[config.mk]
export PLATFORM = asap7
export DESIGN_NAME = vector_store_unit
export DESIGN_NICKNAME = d
export VERILOG_FILES = /design/src/rtl/vp_pkg.sv /design/src/rtl/vsu_elem_sel.sv /design/src/rtl/vector_store_unit.sv
export SDC_FILE = /design/constraint.sdc
export NUM_CORES = 1
export LEC_CHECK = 0
export BUFFER_PORTS_ARGS = -buffer_cell BUFx2_ASAP7_75t_R
export CORE_UTILIZATION = 50
export CORNER = TC
export CTS_CLUSTER_DIAMETER = 15
export DETAILED_ROUTE_END_ITERATION = 12
export GPL_TIMING_DRIVEN = 0
export PLACE_DENSITY = 0.74
export SLEW_MARGIN = 20
export SYNTH_ARGS = -nofsm -noshare
export SYNTH_HDL_FRONTEND = slang
export SYNTH_HIERARCHICAL = 1
export SYNTH_MINIMUM_KEEP_SIZE = 0
export SYNTH_SLANG_ARGS = --single-unit
[constraint.sdc]
# times in ps, capacitances in fF
create_clock -name clk -period 800 [get_ports clk]
set_input_delay 80 -clock clk [delete_from_list [all_inputs] [get_ports clk]]
set_output_delay 80 -clock clk [all_outputs]
set_load 2 [all_outputs]
[src/rtl/vp_pkg.sv]
// Shared vector-pipeline definitions: register/element geometry, store FSM
// encoding and element/vector types used by the store unit and its helpers.
package vp_pkg;

    localparam int VEC_W     = 512;
    localparam int ELEM_W    = 32;
    localparam int NUM_ELEM  = VEC_W / ELEM_W;
    localparam int REG_IDX_W = 2;
    localparam int CNT_W     = $clog2(NUM_ELEM);

    typedef enum logic [1:0] {
        IDLE,
        READ,
        SEND,
        DONE
    } vsu_state_t;

    typedef logic signed [ELEM_W-1:0] elem_t;
    typedef logic        [VEC_W-1:0]  vec_t;

endpackage

[src/rtl/vsu_elem_sel.sv]
// Combinational NUM_ELEM:1 element selector over a packed vector; element 0
// lives in the least significant ELEM_W bits.
module vsu_elem_sel
    import vp_pkg::*;
(
    input  logic [VEC_W-1:0]  vec,
    input  logic [CNT_W-1:0]  idx,
    output logic [ELEM_W-1:0] elem
);

    always_comb begin
        // NOTE: a default before the loop keeps this purely combinational; without it any unmatched idx would infer a latch.
        elem = '0;
        for (int i = 0; i < NUM_ELEM; i++) begin
            if (idx == CNT_W'(i)) begin
                elem = vec[i*ELEM_W +: ELEM_W];
            end
        end
    end

endmodule

[src/rtl/vector_store_unit.sv]
// Vector store datapath: snapshots one register-file vector, then streams its
// elements to memory with a valid/ready handshake. Define VSU_STRIDE_EN for a strided address step.
module vector_store_unit
    import vp_pkg::*;
#(
    parameter int ADDR_W = 16
) (
    input  logic                 clk,
    input  logic                 reset,
    input  logic                 start,
    input  logic [REG_IDX_W-1:0] reg_sel,
    input  logic [ADDR_W-1:0]    base_addr,
`ifdef VSU_STRIDE_EN
    input  logic [ADDR_W-1:0]    stride,
`endif
    output logic [REG_IDX_W-1:0] rAdd,
    input  logic [VEC_W-1:0]     reg_data,
    output logic [ADDR_W-1:0]    mem_addr,
    output logic [ELEM_W-1:0]    mem_wdata,
    output logic                 mem_we,
    input  logic                 mem_ready,
    output logic                 busy,
    output logic                 done
);

    vsu_state_t          state, state_next;
    logic [VEC_W-1:0]    snapshot;
    logic [CNT_W-1:0]    cnt;
    logic [ADDR_W-1:0]   step;
    logic [ELEM_W-1:0]   cur_elem;
    logic                accept;
    logic                last_elem;

`ifdef VSU_STRIDE_EN
    logic [ADDR_W-1:0]   stride_q;
    assign step = stride_q;
`else
    assign step = ADDR_W'(1);
`endif

    assign accept    = mem_we && mem_ready;
    assign last_elem = (cnt == CNT_W'(NUM_ELEM - 1));

    always_ff @(posedge clk) begin
        // NOTE: state registers use non-blocking assignments so every flop samples pre-edge values regardless of statement order.
        if (reset) begin
            state    <= IDLE;
            rAdd     <= '0;
            mem_addr <= '0;
            // NOTE: the snapshot is a plain register bank, not a RAM, so clearing it on reset is cheap and keeps mem_wdata deterministic.
            snapshot <= '0;
            cnt      <= '0;
`ifdef VSU_STRIDE_EN
            stride_q <= '0;
`endif
        end else begin
            state <= state_next;
            case (state)
                IDLE: begin
                    if (start) begin
                        rAdd     <= reg_sel;
                        mem_addr <= base_addr;
`ifdef VSU_STRIDE_EN
                        stride_q <= stride;
`endif
                    end
                end
                READ: begin
                    snapshot <= reg_data;
                    cnt      <= '0;
                end
                SEND: begin
                    if (accept) begin
                        cnt      <= cnt + 1'b1;
                        mem_addr <= mem_addr + step;
                    end
                end
                default: ;
            endcase
        end
    end

    always_comb begin
        state_next = state;
        mem_we     = 1'b0;
        busy       = 1'b1;
        done       = 1'b0;
        case (state)
            IDLE: begin
                busy = 1'b0;
                if (start) state_next = READ;
            end
            READ: state_next = SEND;
            SEND: begin
                mem_we = 1'b1;
                if (mem_ready && last_elem) state_next = DONE;
            end
            DONE: begin
                done       = 1'b1;
                state_next = IDLE;
            end
            default: state_next = IDLE;
        endcase
    end

    vsu_elem_sel u_elem_sel (
        .vec  (snapshot),
        .idx  (cnt),
        .elem (cur_elem)
    );

    // Data bus is quiet outside SEND so idle cycles never show stale elements.
    assign mem_wdata = mem_we ? cur_elem : '0;

endmodule
==> reports/summary.md, run 1 <==
### Outcome
* outcome: finished clean

### Final layout
* non-filler instance count after layout: 4,096
* # diodes: 0
* post-synthesis to final-layout area growth: 16.1%
* storage element area: 156 um^2
* multi-input combinational cell area: 184 um^2
* post-route cell area: 453 um^2
* Filler Cells Inserted: 4,383
* nets: 4,350
* share of final-layout standard cells stronger than drive strength 1: 45.9%

### Floorplanning
* effective utilization at floorplan: 50.4%
* Cell Rows: 103
* die height: 29.9 um
* I/O pin total: 587
* die boundary width: 29.9 um
* Die Footprint: 896 um^2
* area of the core region: 775 um^2

### Setup path
* Worst path most repeated cell: BUFx2
* highest-delay cell along the critical path: DFFHQNx1
* origin of the critical flop-to-flop path: state[1]$_SDFFE_PP0P_
* largest stage delay on the critical path: 67 ps
* Reg2Reg Capture Point: mem_addr[10]$_SDFFE_PP0P_
* Crit path required time: 720 ps
* type of element launching the critical path: register
* worst path arrival time: 560 ps
* Buf/Inv on CP: 5
* maximum fanout along the worst path: 10
* Crit Path Class: reg -> out
* endpoint type of the worst setup path: output port
* chain of cells forming the critical path: INVx1, BUFx6f, BUFx3, AND4x1, BUFx2, AO22x1, AO221x1, AO21x2, AND3x1, BUFx2
* largest delay contributor family on the critical path: buffers and inverters
* slack of the worst reg-to-reg path: 463 ps
* logic depth of the worst register-to-register path: 7

### Logic synthesis
* net count after synthesis: 3,730
* Avg Inst Size Synth: 0.122 um^2
* most frequently used flop master after synthesis: DFFHQNx1
* Yosys Warn Count: 33
* leading area contributor after synthesis: DFFHQNx1
* post-synth cell types: 40
* ys async rst share: 0%
* top cell type's share of synthesized area: 40.1%
* sequential cell area fraction in the yosys report: 40.1%
* Cell Area, Synth: 390 um^2
* number of instances in the synthesized netlist: 3,196
* total of flip-flops plus latches after synthesis: 536
* ranking of synthesized cells by area: DFFHQNx1 (40%), OA211x2 (17%), OR3x1 (12%)

### Hold path
* hold path start: base_addr[8]
* type of the most critical hold path: in -> reg
* Hold Path End: mem_addr[8]$_SDFFE_PP0P_
* worst hold path cell count: 4

### Placement
* final weighted congestion in routability-driven placement: 0.721
* area after detailed placement: 440 um^2
* DP HPWL: 11.1 mm
* dpl cells: 4,039
* Port-buffer cells: 585

### STA
* final count of hold timing violations: 0
* maximum clock frequency: 1560 MHz
* setup repair after global routing missed its margin: no
* Max Clock Skew: 11.9 ps
* tightest slew margin relative to the limit: 67.6%
* post-layout minimum cycle time: 640 ps
* number of max-slew violations in the final report: 0
* transition time at the pin with the least slew margin: 104 ps
* setup total negative slack: 0 ps
* final setup violation count: 0
* Tcrit/Tclk final: 80.0%

### Clocking
* Clock Tree Buf Depth: 3
* number of sinks driven by the clock tree: 536
* clock latency reported for the late side of the worst-skew pair: 107 ps
* cts bufs inserted: 29
* depth of the CTS H-tree: 1
* CTS tree: done
* CTS Root Cell: BUFx8
* clock transition at the register clock pins on the worst setup and hold paths after CTS: 20 ps
* Post-CTS Resized: 0

### Global route
* overall global routing resource usage: 17.3%
* global-route wire length before repair: 18.6 mm
* maximum number of pins on one net before global-route repair: 25
* via count of the first global-routing pass: 29,400
* total grt overflow: 0

### Drt
* total via count after detailed routing: 35,100
* total routed wirelength: 13.5 mm
* routed via count divided by cell count: 8.56
* DRC errors left: 0
* number of nets still failing antenna checks after routing: 0
* Detailed Routing Iterations Pass 1: 6
* violation count after the first detailed-route iteration: 1,153
* Wirelength per Cell: 3.30 um

### Power and ir drop
* Switching Share: 27.7%
* P per Cell Area: 4410 mW/mm^2
* switching component of the power: 0.000554 W
* power share of the combinational group: 22.7%
* sequential fraction of design power: 47.8%
* Static Leak: 445 nW
* maximum resistive drop on vdd: 2220 uV
* overall power consumption: 0.00200 W
* share of power burned in the clock network: 29.5%
* internal power: 0.00145 W

### Job
* Max Cap Violations: 0

-- cell usage in the layout (no fill, tap or decap), types with 8 or more instances in the layout --
cell / Yosys / layout
NOR2x1: 9 / 9
AOI21x1: 8 / 8
BUFx2: 303 / 901
BUFx3: 14 / 14
NAND2x1: 14 / 14
OR4x1: 29 / 29
BUFx16f: 0 / 26
AO221x1: 58 / 58
OR3x1: 547 / 547
AO21x2: 23 / 23
AND2x2: 73 / 73
AO22x1: 32 / 32
AND3x1: 80 / 80
OA21x2: 74 / 74
AO32x1: 39 / 39
INVx1: 543 / 543
OA222x2: 28 / 28
OR2x2: 8 / 8
BUFx6f: 16 / 16
OA211x2: 560 / 560
DFFHQNx1: 536 / 536
AO21x1: 162 / 162
-- worst max-delay path by stage --
stage	depth (start not counted)	end	startpoint	slack, ps
after floorplan	9	mem_wdata[23]	cnt[0]$_SDFFE_PP0P_	401
after global placement	10	mem_wdata[20]	cnt[0]$_SDFFE_PP0P_	293
after detailed placement	10	mem_wdata[18]	cnt[0]$_SDFFE_PP0P_	293
after CTS	10	mem_wdata[18]	cnt[0]$_SDFFE_PP0P_	173
after global routing	10	mem_wdata[18]	cnt[0]$_SDFFE_PP0P_	158
final	10	mem_wdata[18]	cnt[0]$_SDFFE_PP0P_	160
-- power groups by stage --
stage / logic, W / registers, W / clock network [W]
global route: 0.000469 / 0.000957 / 0.000608
global placement: 0.000443 / 0.000983 / 0
detailed placement: 0.000445 / 0.000984 / 0
finish: 0.000454 / 0.000955 / 0.000590
floorplan: 0.000326 / 0.000982 / 0
CTS: 0.000447 / 0.000957 / 0.000585
-- cell usage after synthesis, drive strengths merged, types with 4 or more instances --
master,number
AND2,74
AND3,81
AND4,5
AO21,185
AO22,32
AO221,58
AO222,4
AO32,39
AOI21,8
BUF,337
DFFHQN,536
INV,548
NAND2,15
NOR2,11
OA21,74
OA211,560
OA222,28
OAI21,6
OR2,8
OR3,548
OR4,30
-- cell type report --
type	count	area share, %
Tap cell	258	1.66
Clock buffer	46	2.51
Buffer	337	5.79
Inverter	548	5.31
Sequential cell	536	34.5
Clock inverter	7	0.254
Multi-Input combinational cell	1775	40.5
Timing Repair Buffer	589	9.47
-- routing by layer --
| layer | track usage, % | share of wire (%) | wire [um] | vias up |
|---|---|---|---|---|
| M1 | - | - | - | 12600 |
| M7 | 0.112 | 0.066 | 9 | - |
| M3 | 33.2 | 45 | 6040 | 3520 |
| M4 | 6.69 | 17 | 2310 | 538 |
| M6 | 0.0414 | 0.030 | 4 | 2 |
| M5 | 5.95 | 6.1 | 823 | 10 |
| M2 | 39.0 | 32 | 4350 | 18400 |
-- metrics by stage --
| stage | hold slack, ps | setup slack, ps | util (%) |
|---|---|---|---|
| floorplan | 68.1 | 401 | - |
| global placement | 74.1 | 293 | 56.8 |
| detailed placement | 74.3 | 293 | 56.8 |
| CTS | 1.92 | 173 | 58.5 |
| global route | 5.10 | 158 | 58.5 |
| finish | 9.16 | 160 | 58.5 |
-- state kept, by name, indices dropped and copies added (netlist names) --
register,cells
snapshot,512
cnt,4
mem_addr,16
state,2
rAdd,2
-- tightest hold or removal path, delay by kind of cell --
family / cells / cell delay, ps
buf+inv: 2 / 24
compound gates: 2 / 26
-- cell families after synthesis --
logic type / after synthesis / synth area share, %
DFF: 536 / 40.1
AOI/OAI and AO/OA: 996 / 29.3
xor gates and xnor gates: 3 / 0.127
buffers and inverters: 885 / 12.9
and+or+nand+nor: 776 / 17.7
-- what timing repair did --
item	4_1_cts	5_1_grt
endpoints found under the hold margin	6	1
setup endpoints to repair	0	0
hold buffers	3	1
setup buffers	0	0
No activity file was read; power rests on OpenSTA's default activity.
==> inputs of run 2 (changes only) <==
--- a/config.mk
+++ b/config.mk
@@ -11,7 +11,7 @@
 export CTS_CLUSTER_DIAMETER = 15
 export DETAILED_ROUTE_END_ITERATION = 12
 export GPL_TIMING_DRIVEN = 0
-export PLACE_DENSITY = 0.74
+export PLACE_DENSITY = 0.77
 export SLEW_MARGIN = 20
 export SYNTH_ARGS = -nofsm -noshare
 export SYNTH_HDL_FRONTEND = slang
==> constraint.sdc (replaced) <==
# times in ps, capacitances in fF
create_clock -name clk -period 580 [get_ports clk]
set_input_delay 58 -clock clk [delete_from_list [all_inputs] [get_ports clk]]
set_output_delay 58 -clock clk [all_outputs]
set_load 2 [all_outputs]
==> reports/summary.md, run 2 (synthesis gave the netlist of run 1 again) <==
### Final layout
* share of final-layout standard cells stronger than drive strength 1: 46.7%
* most frequent standard cell in the layout excluding fill and tap cells: BUFx2
* post-synthesis to final-layout area growth: 17.4%
* nets: 4,401
* Largest register FFs: 512
* Filler Cells Inserted: 4,205
* biggest registers after layout: snapshot (512), mem_addr (16), cnt (4)
* Reg with most FFs: snapshot
* # diodes: 0
* post-route core utilization: 59.1%
* highest-count cells in the layout ignoring fill and taps: BUFx2 (943), OA211x2 (560), OR3x1 (547)

### STA
* number of max-slew violations in the final report: 0
* final setup violation count: 0
* final worst-path setup slack: 12.0 ps
* setup repair after global routing missed its margin: no
* tightest slew margin relative to the limit: 75.8%
* final count of hold timing violations: 0
* setup total negative slack: 0 ps
* Tcrit/Tclk final: 97.9%
* Max Clock Skew: 8.48 ps
* post-layout minimum cycle time: 568 ps
* maximum clock frequency: 1760 MHz
* transition time at the pin with the least slew margin: 77.5 ps

### Placement
* Worst Setup Slack post-DPL: 104 ps
* final weighted congestion in routability-driven placement: 0.691
* DP HPWL: 11.1 mm
* Port-buffer cells: 585

### Drt
* Detailed Routing Iterations Pass 1: 5
* total routed wirelength: 13.7 mm
* total via count after detailed routing: 35,600
* routed via count divided by cell count: 8.59
* violation count after the first detailed-route iteration: 984
* number of nets still failing antenna checks after routing: 0
* DRC errors left: 0
* Wirelength per Cell: 3.30 um

### Setup path
* Crit path required time: 522 ps
* type of element launching the critical path: register
* largest stage delay on the critical path: 64 ps
* endpoint type of the worst setup path: output port
* highest-delay cell along the critical path: DFFHQNx1
* worst path arrival time: 510 ps
* Crit Path Class: reg -> out
* largest delay contributor family on the critical path: compound AO/OA/AOI/OAI gates
* chain of cells forming the critical path: INVx2, NOR2x2, BUFx6f, OA211x2, AO21x1, OR4x1, AO221x1, AO21x2, AND3x1, BUFx2
* Buf/Inv on CP: 3
* maximum fanout along the worst path: 10

### Floorplanning
* die height: 29.9 um
* I/O pin total: 587
* effective utilization at floorplan: 50.4%
* die boundary width: 29.9 um
* Cell Rows: 103
* area of the core region: 775 um^2
* Die Footprint: 896 um^2

### Clocking
* number of sinks driven by the clock tree: 536
* depth of the CTS H-tree: 1
* cts bufs inserted: 29
* CTS tree: done
* clock latency reported for the late side of the worst-skew pair: 102 ps
* CTS Root Cell: BUFx8
* Clock Tree Buf Depth: 3
* clock transition at the register clock pins on the worst setup and hold paths after CTS: 20 ps

### Power and ir drop
* Static Leak: 451 nW
* P per Cell Area: 6110 mW/mm^2
* maximum resistive drop on vdd: 3120 uV

### Hold path
* type of the most critical hold path: in -> reg

### Global route
* overall global routing resource usage: 17.4%
* global-route wire length before repair: 18.8 mm
* maximum number of pins on one net before global-route repair: 26
* via count of the first global-routing pass: 30,300
* total grt overflow: 0

### Job
* Max Cap Violations: 0

### Outcome
* outcome: finished clean

-- run 2: metrics by stage --
stage               total power (W)  cell area [um^2]  std cells  hold slack (ps)
floorplan                   0.00180               390       3196             68.1
CTS                         0.00278               457       4129          0.00214
detailed placement          0.00197               440       4039             74.3
global route                0.00284               458       4145           0.0522
global placement            0.00196               440       4039             73.0
finish                      0.00280               458       4145             2.45
-- run 2: layout make-up --
type | count | area (um^2) | share of cell area, %
plain buffers | 337 | 26.3 | 5.73
clock buffers | 42 | 11.8 | 2.58
multi-input cells | 1775 | 184 | 40.1
inverters | 548 | 24.1 | 5.26
well taps | 258 | 7.52 | 1.64
repair buffers | 640 | 46.7 | 10.2
flip-flops and latches | 536 | 156 | 34.1
clock inverters | 9 | 1.79 | 0.391
-- run 2: power breakdown --
group,leakage [nW],switching [W],internal (W)
Combinational,311,0.000331,0.000301
Sequential,120,0.0000357,0.00128
Clock,19.6,0.000406,0.000441
Total,451,0.000773,0.00202
-- run 2: final timing paths --
kind / cells past startpoint / startpoint / slack (ps) / to
setup / recovery: 10 / cnt[2]$_SDFFE_PP0P_ / 12 / mem_wdata[29]
setup reg to reg: 8 / state[1]$_SDFFE_PP0P_ / 245 / mem_addr[10]$_SDFFE_PP0P_
hold reg to reg: 2 / snapshot[436]$_SDFFE_PP0P_ / 75 / snapshot[436]$_SDFFE_PP0P_
hold / removal: 3 / reg_data[118] / 2 / snapshot[118]$_SDFFE_PP0P_
-- run 2: what timing repair did --
item | CTS | global route
resized for setup | 2 | 2
hold endpoints to repair | 34 | 15
setup endpoints to repair | 29 | 16
hold buffers | 39 | 15
setup buffers | 0 | 1
-- run 2: metal layers --
metal | global-route usage (%) | vias to the layer above | wire [um]
M1 | - | 12700 | -
M2 | 39.6 | 18500 | 4270
M3 | 31.1 | 3778 | 5690
M4 | 7.86 | 608 | 2680
M5 | 7.82 | 6 | 1040
M6 | 0 | 2 | 1
M7 | 0 | - | 0
-- run 2: worst reg2reg max path: cells and delay by family, from the launching register on --
family / cells / stage delay (ps)
compound gates: 3 / 60
buf+inv: 4 / 156
flops: 1 / 67
simple gates: 1 / 40
==> inputs of run 3 (changes only) <==
--- a/config.mk
+++ b/config.mk
@@ -6,12 +6,11 @@
 export NUM_CORES = 1
 export LEC_CHECK = 0
 export BUFFER_PORTS_ARGS = -buffer_cell BUFx2_ASAP7_75t_R
-export CORE_UTILIZATION = 50
+export CORE_UTILIZATION = 28
 export CORNER = TC
 export CTS_CLUSTER_DIAMETER = 15
 export DETAILED_ROUTE_END_ITERATION = 12
 export GPL_TIMING_DRIVEN = 0
-export PLACE_DENSITY = 0.77
 export SLEW_MARGIN = 20
 export SYNTH_ARGS = -nofsm -noshare
 export SYNTH_HDL_FRONTEND = slang
==> reports/summary.md, run 3 (synthesis gave the netlist of run 1 again) <==
### Clocking
* clock transition at the register clock pins on the worst setup and hold paths after CTS: 18 ps
* depth of the CTS H-tree: 2
* CTS Root Cell: BUFx8
* number of sinks driven by the clock tree: 536
* Clock Tree Buf Depth: 3
* cts bufs inserted: 34
* clock latency reported for the late side of the worst-skew pair: 99 ps
* CTS tree: done

### Final layout
* share of final-layout standard cells stronger than drive strength 1: 46.9%
* post-synthesis to final-layout area growth: 18.1%
* most frequent standard cell in the layout excluding fill and tap cells: BUFx2
* biggest registers after layout: snapshot (512), mem_addr (16), cnt (4)
* Largest register FFs: 512
* Reg with most FFs: snapshot
* highest-count cells in the layout ignoring fill and taps: BUFx2 (916), OA211x2 (560), OR3x1 (547)
* # diodes: 0
* nets: 4,389

### Setup path
* endpoint type of the worst setup path: output port
* worst path arrival time: 511 ps
* maximum fanout along the worst path: 10
* Reg2Reg Capture Point: mem_addr[10]$_SDFFE_PP0P_
* Crit path required time: 522 ps
* slack of the worst reg-to-reg path: 230 ps
* origin of the critical flop-to-flop path: state[1]$_SDFFE_PP0P_
* logic depth of the worst register-to-register path: 8
* type of element launching the critical path: register
* Crit Path Class: reg -> out

### STA
* Max Clock Skew: 10.6 ps
* transition time at the pin with the least slew margin: 84.0 ps
* setup repair after global routing missed its margin: no
* post-layout minimum cycle time: 569 ps
* final worst-path setup slack: 10.7 ps
* maximum clock frequency: 1760 MHz
* setup total negative slack: 0 ps
* final count of hold timing violations: 0
* Tcrit/Tclk final: 98.2%
* number of max-slew violations in the final report: 0
* tightest slew margin relative to the limit: 73.8%
* final setup violation count: 0

### Power and ir drop
* power share of the combinational group: 22.5%
* share of power burned in the clock network: 31.4%
* Switching Share: 28.5%
* switching component of the power: 0.000818 W
* Static Leak: 453 nW
* sequential fraction of design power: 46.1%
* internal power: 0.00205 W
* maximum resistive drop on vdd: 2420 uV
* P per Cell Area: 6220 mW/mm^2
* overall power consumption: 0.00286 W

### Placement
* Port-buffer cells: 585
* Worst Setup Slack post-DPL: 62.4 ps
* DP HPWL: 13.7 mm
* final weighted congestion in routability-driven placement: 0.643

### Outcome
* outcome: finished clean

### Floorplanning
* I/O pin total: 587
* area of the core region: 0.00138 mm^2
* Cell Rows: 137
* Die Footprint: 0.00155 mm^2
* die height: 39.3 um
* die boundary width: 39.3 um
* effective utilization at floorplan: 28.3%

### Drt
* total M3 wirelength after detailed routing: 7.05 mm
* Detailed Routing Iterations Pass 1: 6
* violation count after the first detailed-route iteration: 991
* wl on M2: 5.84 mm
* total routed wirelength: 16.5 mm
* number of nets still failing antenna checks after routing: 0
* Wirelength per Cell: 3.91 um
* routed via count divided by cell count: 8.54
* DRC errors left: 0
* M4 routed wirelength: 2.36 mm
* total via count after detailed routing: 36,100

### Global route
* via count of the first global-routing pass: 29,400
* total grt overflow: 0
* maximum number of pins on one net before global-route repair: 24
* overall global routing resource usage: 12.1%
* global-route wire length before repair: 21.7 mm

### Hold path
* hold path start: reg_data[271]
* worst hold path cell count: 3
* type of the most critical hold path: in -> reg
* Hold Path End: snapshot[271]$_SDFFE_PP0P_

### Job
* Max Cap Violations: 0

[run 3: worst max-delay path by stage]
stage	to	from	slack, ps
after global placement	mem_wdata[15]	cnt[0]$_SDFFE_PP0P_	58
final	mem_wdata[29]	cnt[2]$_SDFFE_PP0P_	11
after CTS	mem_wdata[26]	cnt[0]$_SDFFE_PP0P_	2
after detailed placement	mem_wdata[15]	cnt[0]$_SDFFE_PP0P_	62
after floorplan	mem_wdata[23]	cnt[0]$_SDFFE_PP0P_	203
after global routing	mem_wdata[17]	cnt[0]$_SDFFE_PP0P_	0.2
[run 3: critical path, stage by stage (launching register included)]
cell	delay, ps
DFFHQNx1	61
INVx3	25
NOR2x2	31
BUFx6f	30
OA211x2	36
AO21x1	36
OR4x1	55
AO221x1	46
AO21x2	28
AND3x1	21
BUFx2	25
[run 3: through the flow]
stage	cells	hold slack, ps	instance area (um^2)	utilization, %
finish	4222	8.14	461	33.4
global route	4222	0.614	461	33.4
CTS	4221	0.111	460	33.4
detailed placement	4124	74.7	443	32.1
global placement	4124	74.3	443	32.1
floorplan	3196	68.1	390	-
[run 3: metal layers]
metal  track usage (%)  vias up  part of all wire (%)
M6              0.0118        4                 0.091
M1                   -    12600                     -
M3                21.9     3250                    43
M5                5.50       20                   7.4
M7              0.0533        -                 0.079
M2                27.3    19600                    35
M4                5.11      535                    14
[run 3: layout make-up]
| cell class | instances | area, um^2 |
|---|---|---|
| well taps | 343 | 10.0 |
| fillers | 6667 | 917 |
| clock buffers | 48 | 12.4 |
| multi-input cells | 1775 | 184 |
| plain buffers | 336 | 26.3 |
| flip-flops and latches | 536 | 156 |
| clock inverters | 12 | 2.29 |
| repair buffers | 624 | 45.6 |
| inverters | 548 | 24.2 |
[run 3: power by group through the flow]
stage                     clock [W]  combinational [W]  sequential, W
after global placement            0           0.000626        0.00136
after CTS                  0.000898           0.000636        0.00132
after detailed placement          0           0.000629        0.00136
final                      0.000900           0.000644        0.00132
after global routing       0.000930           0.000667        0.00132
after floorplan                   0           0.000449        0.00135
[run 3: timing repair]
action                     in CTS  in global routing
setup buffers                   7                  1
pin swaps                       2                 10
gates resized for setup        10                 16
hold buffers                   30                  1
setup endpoints to repair      32                 13
hold endpoints to repair       25                  1
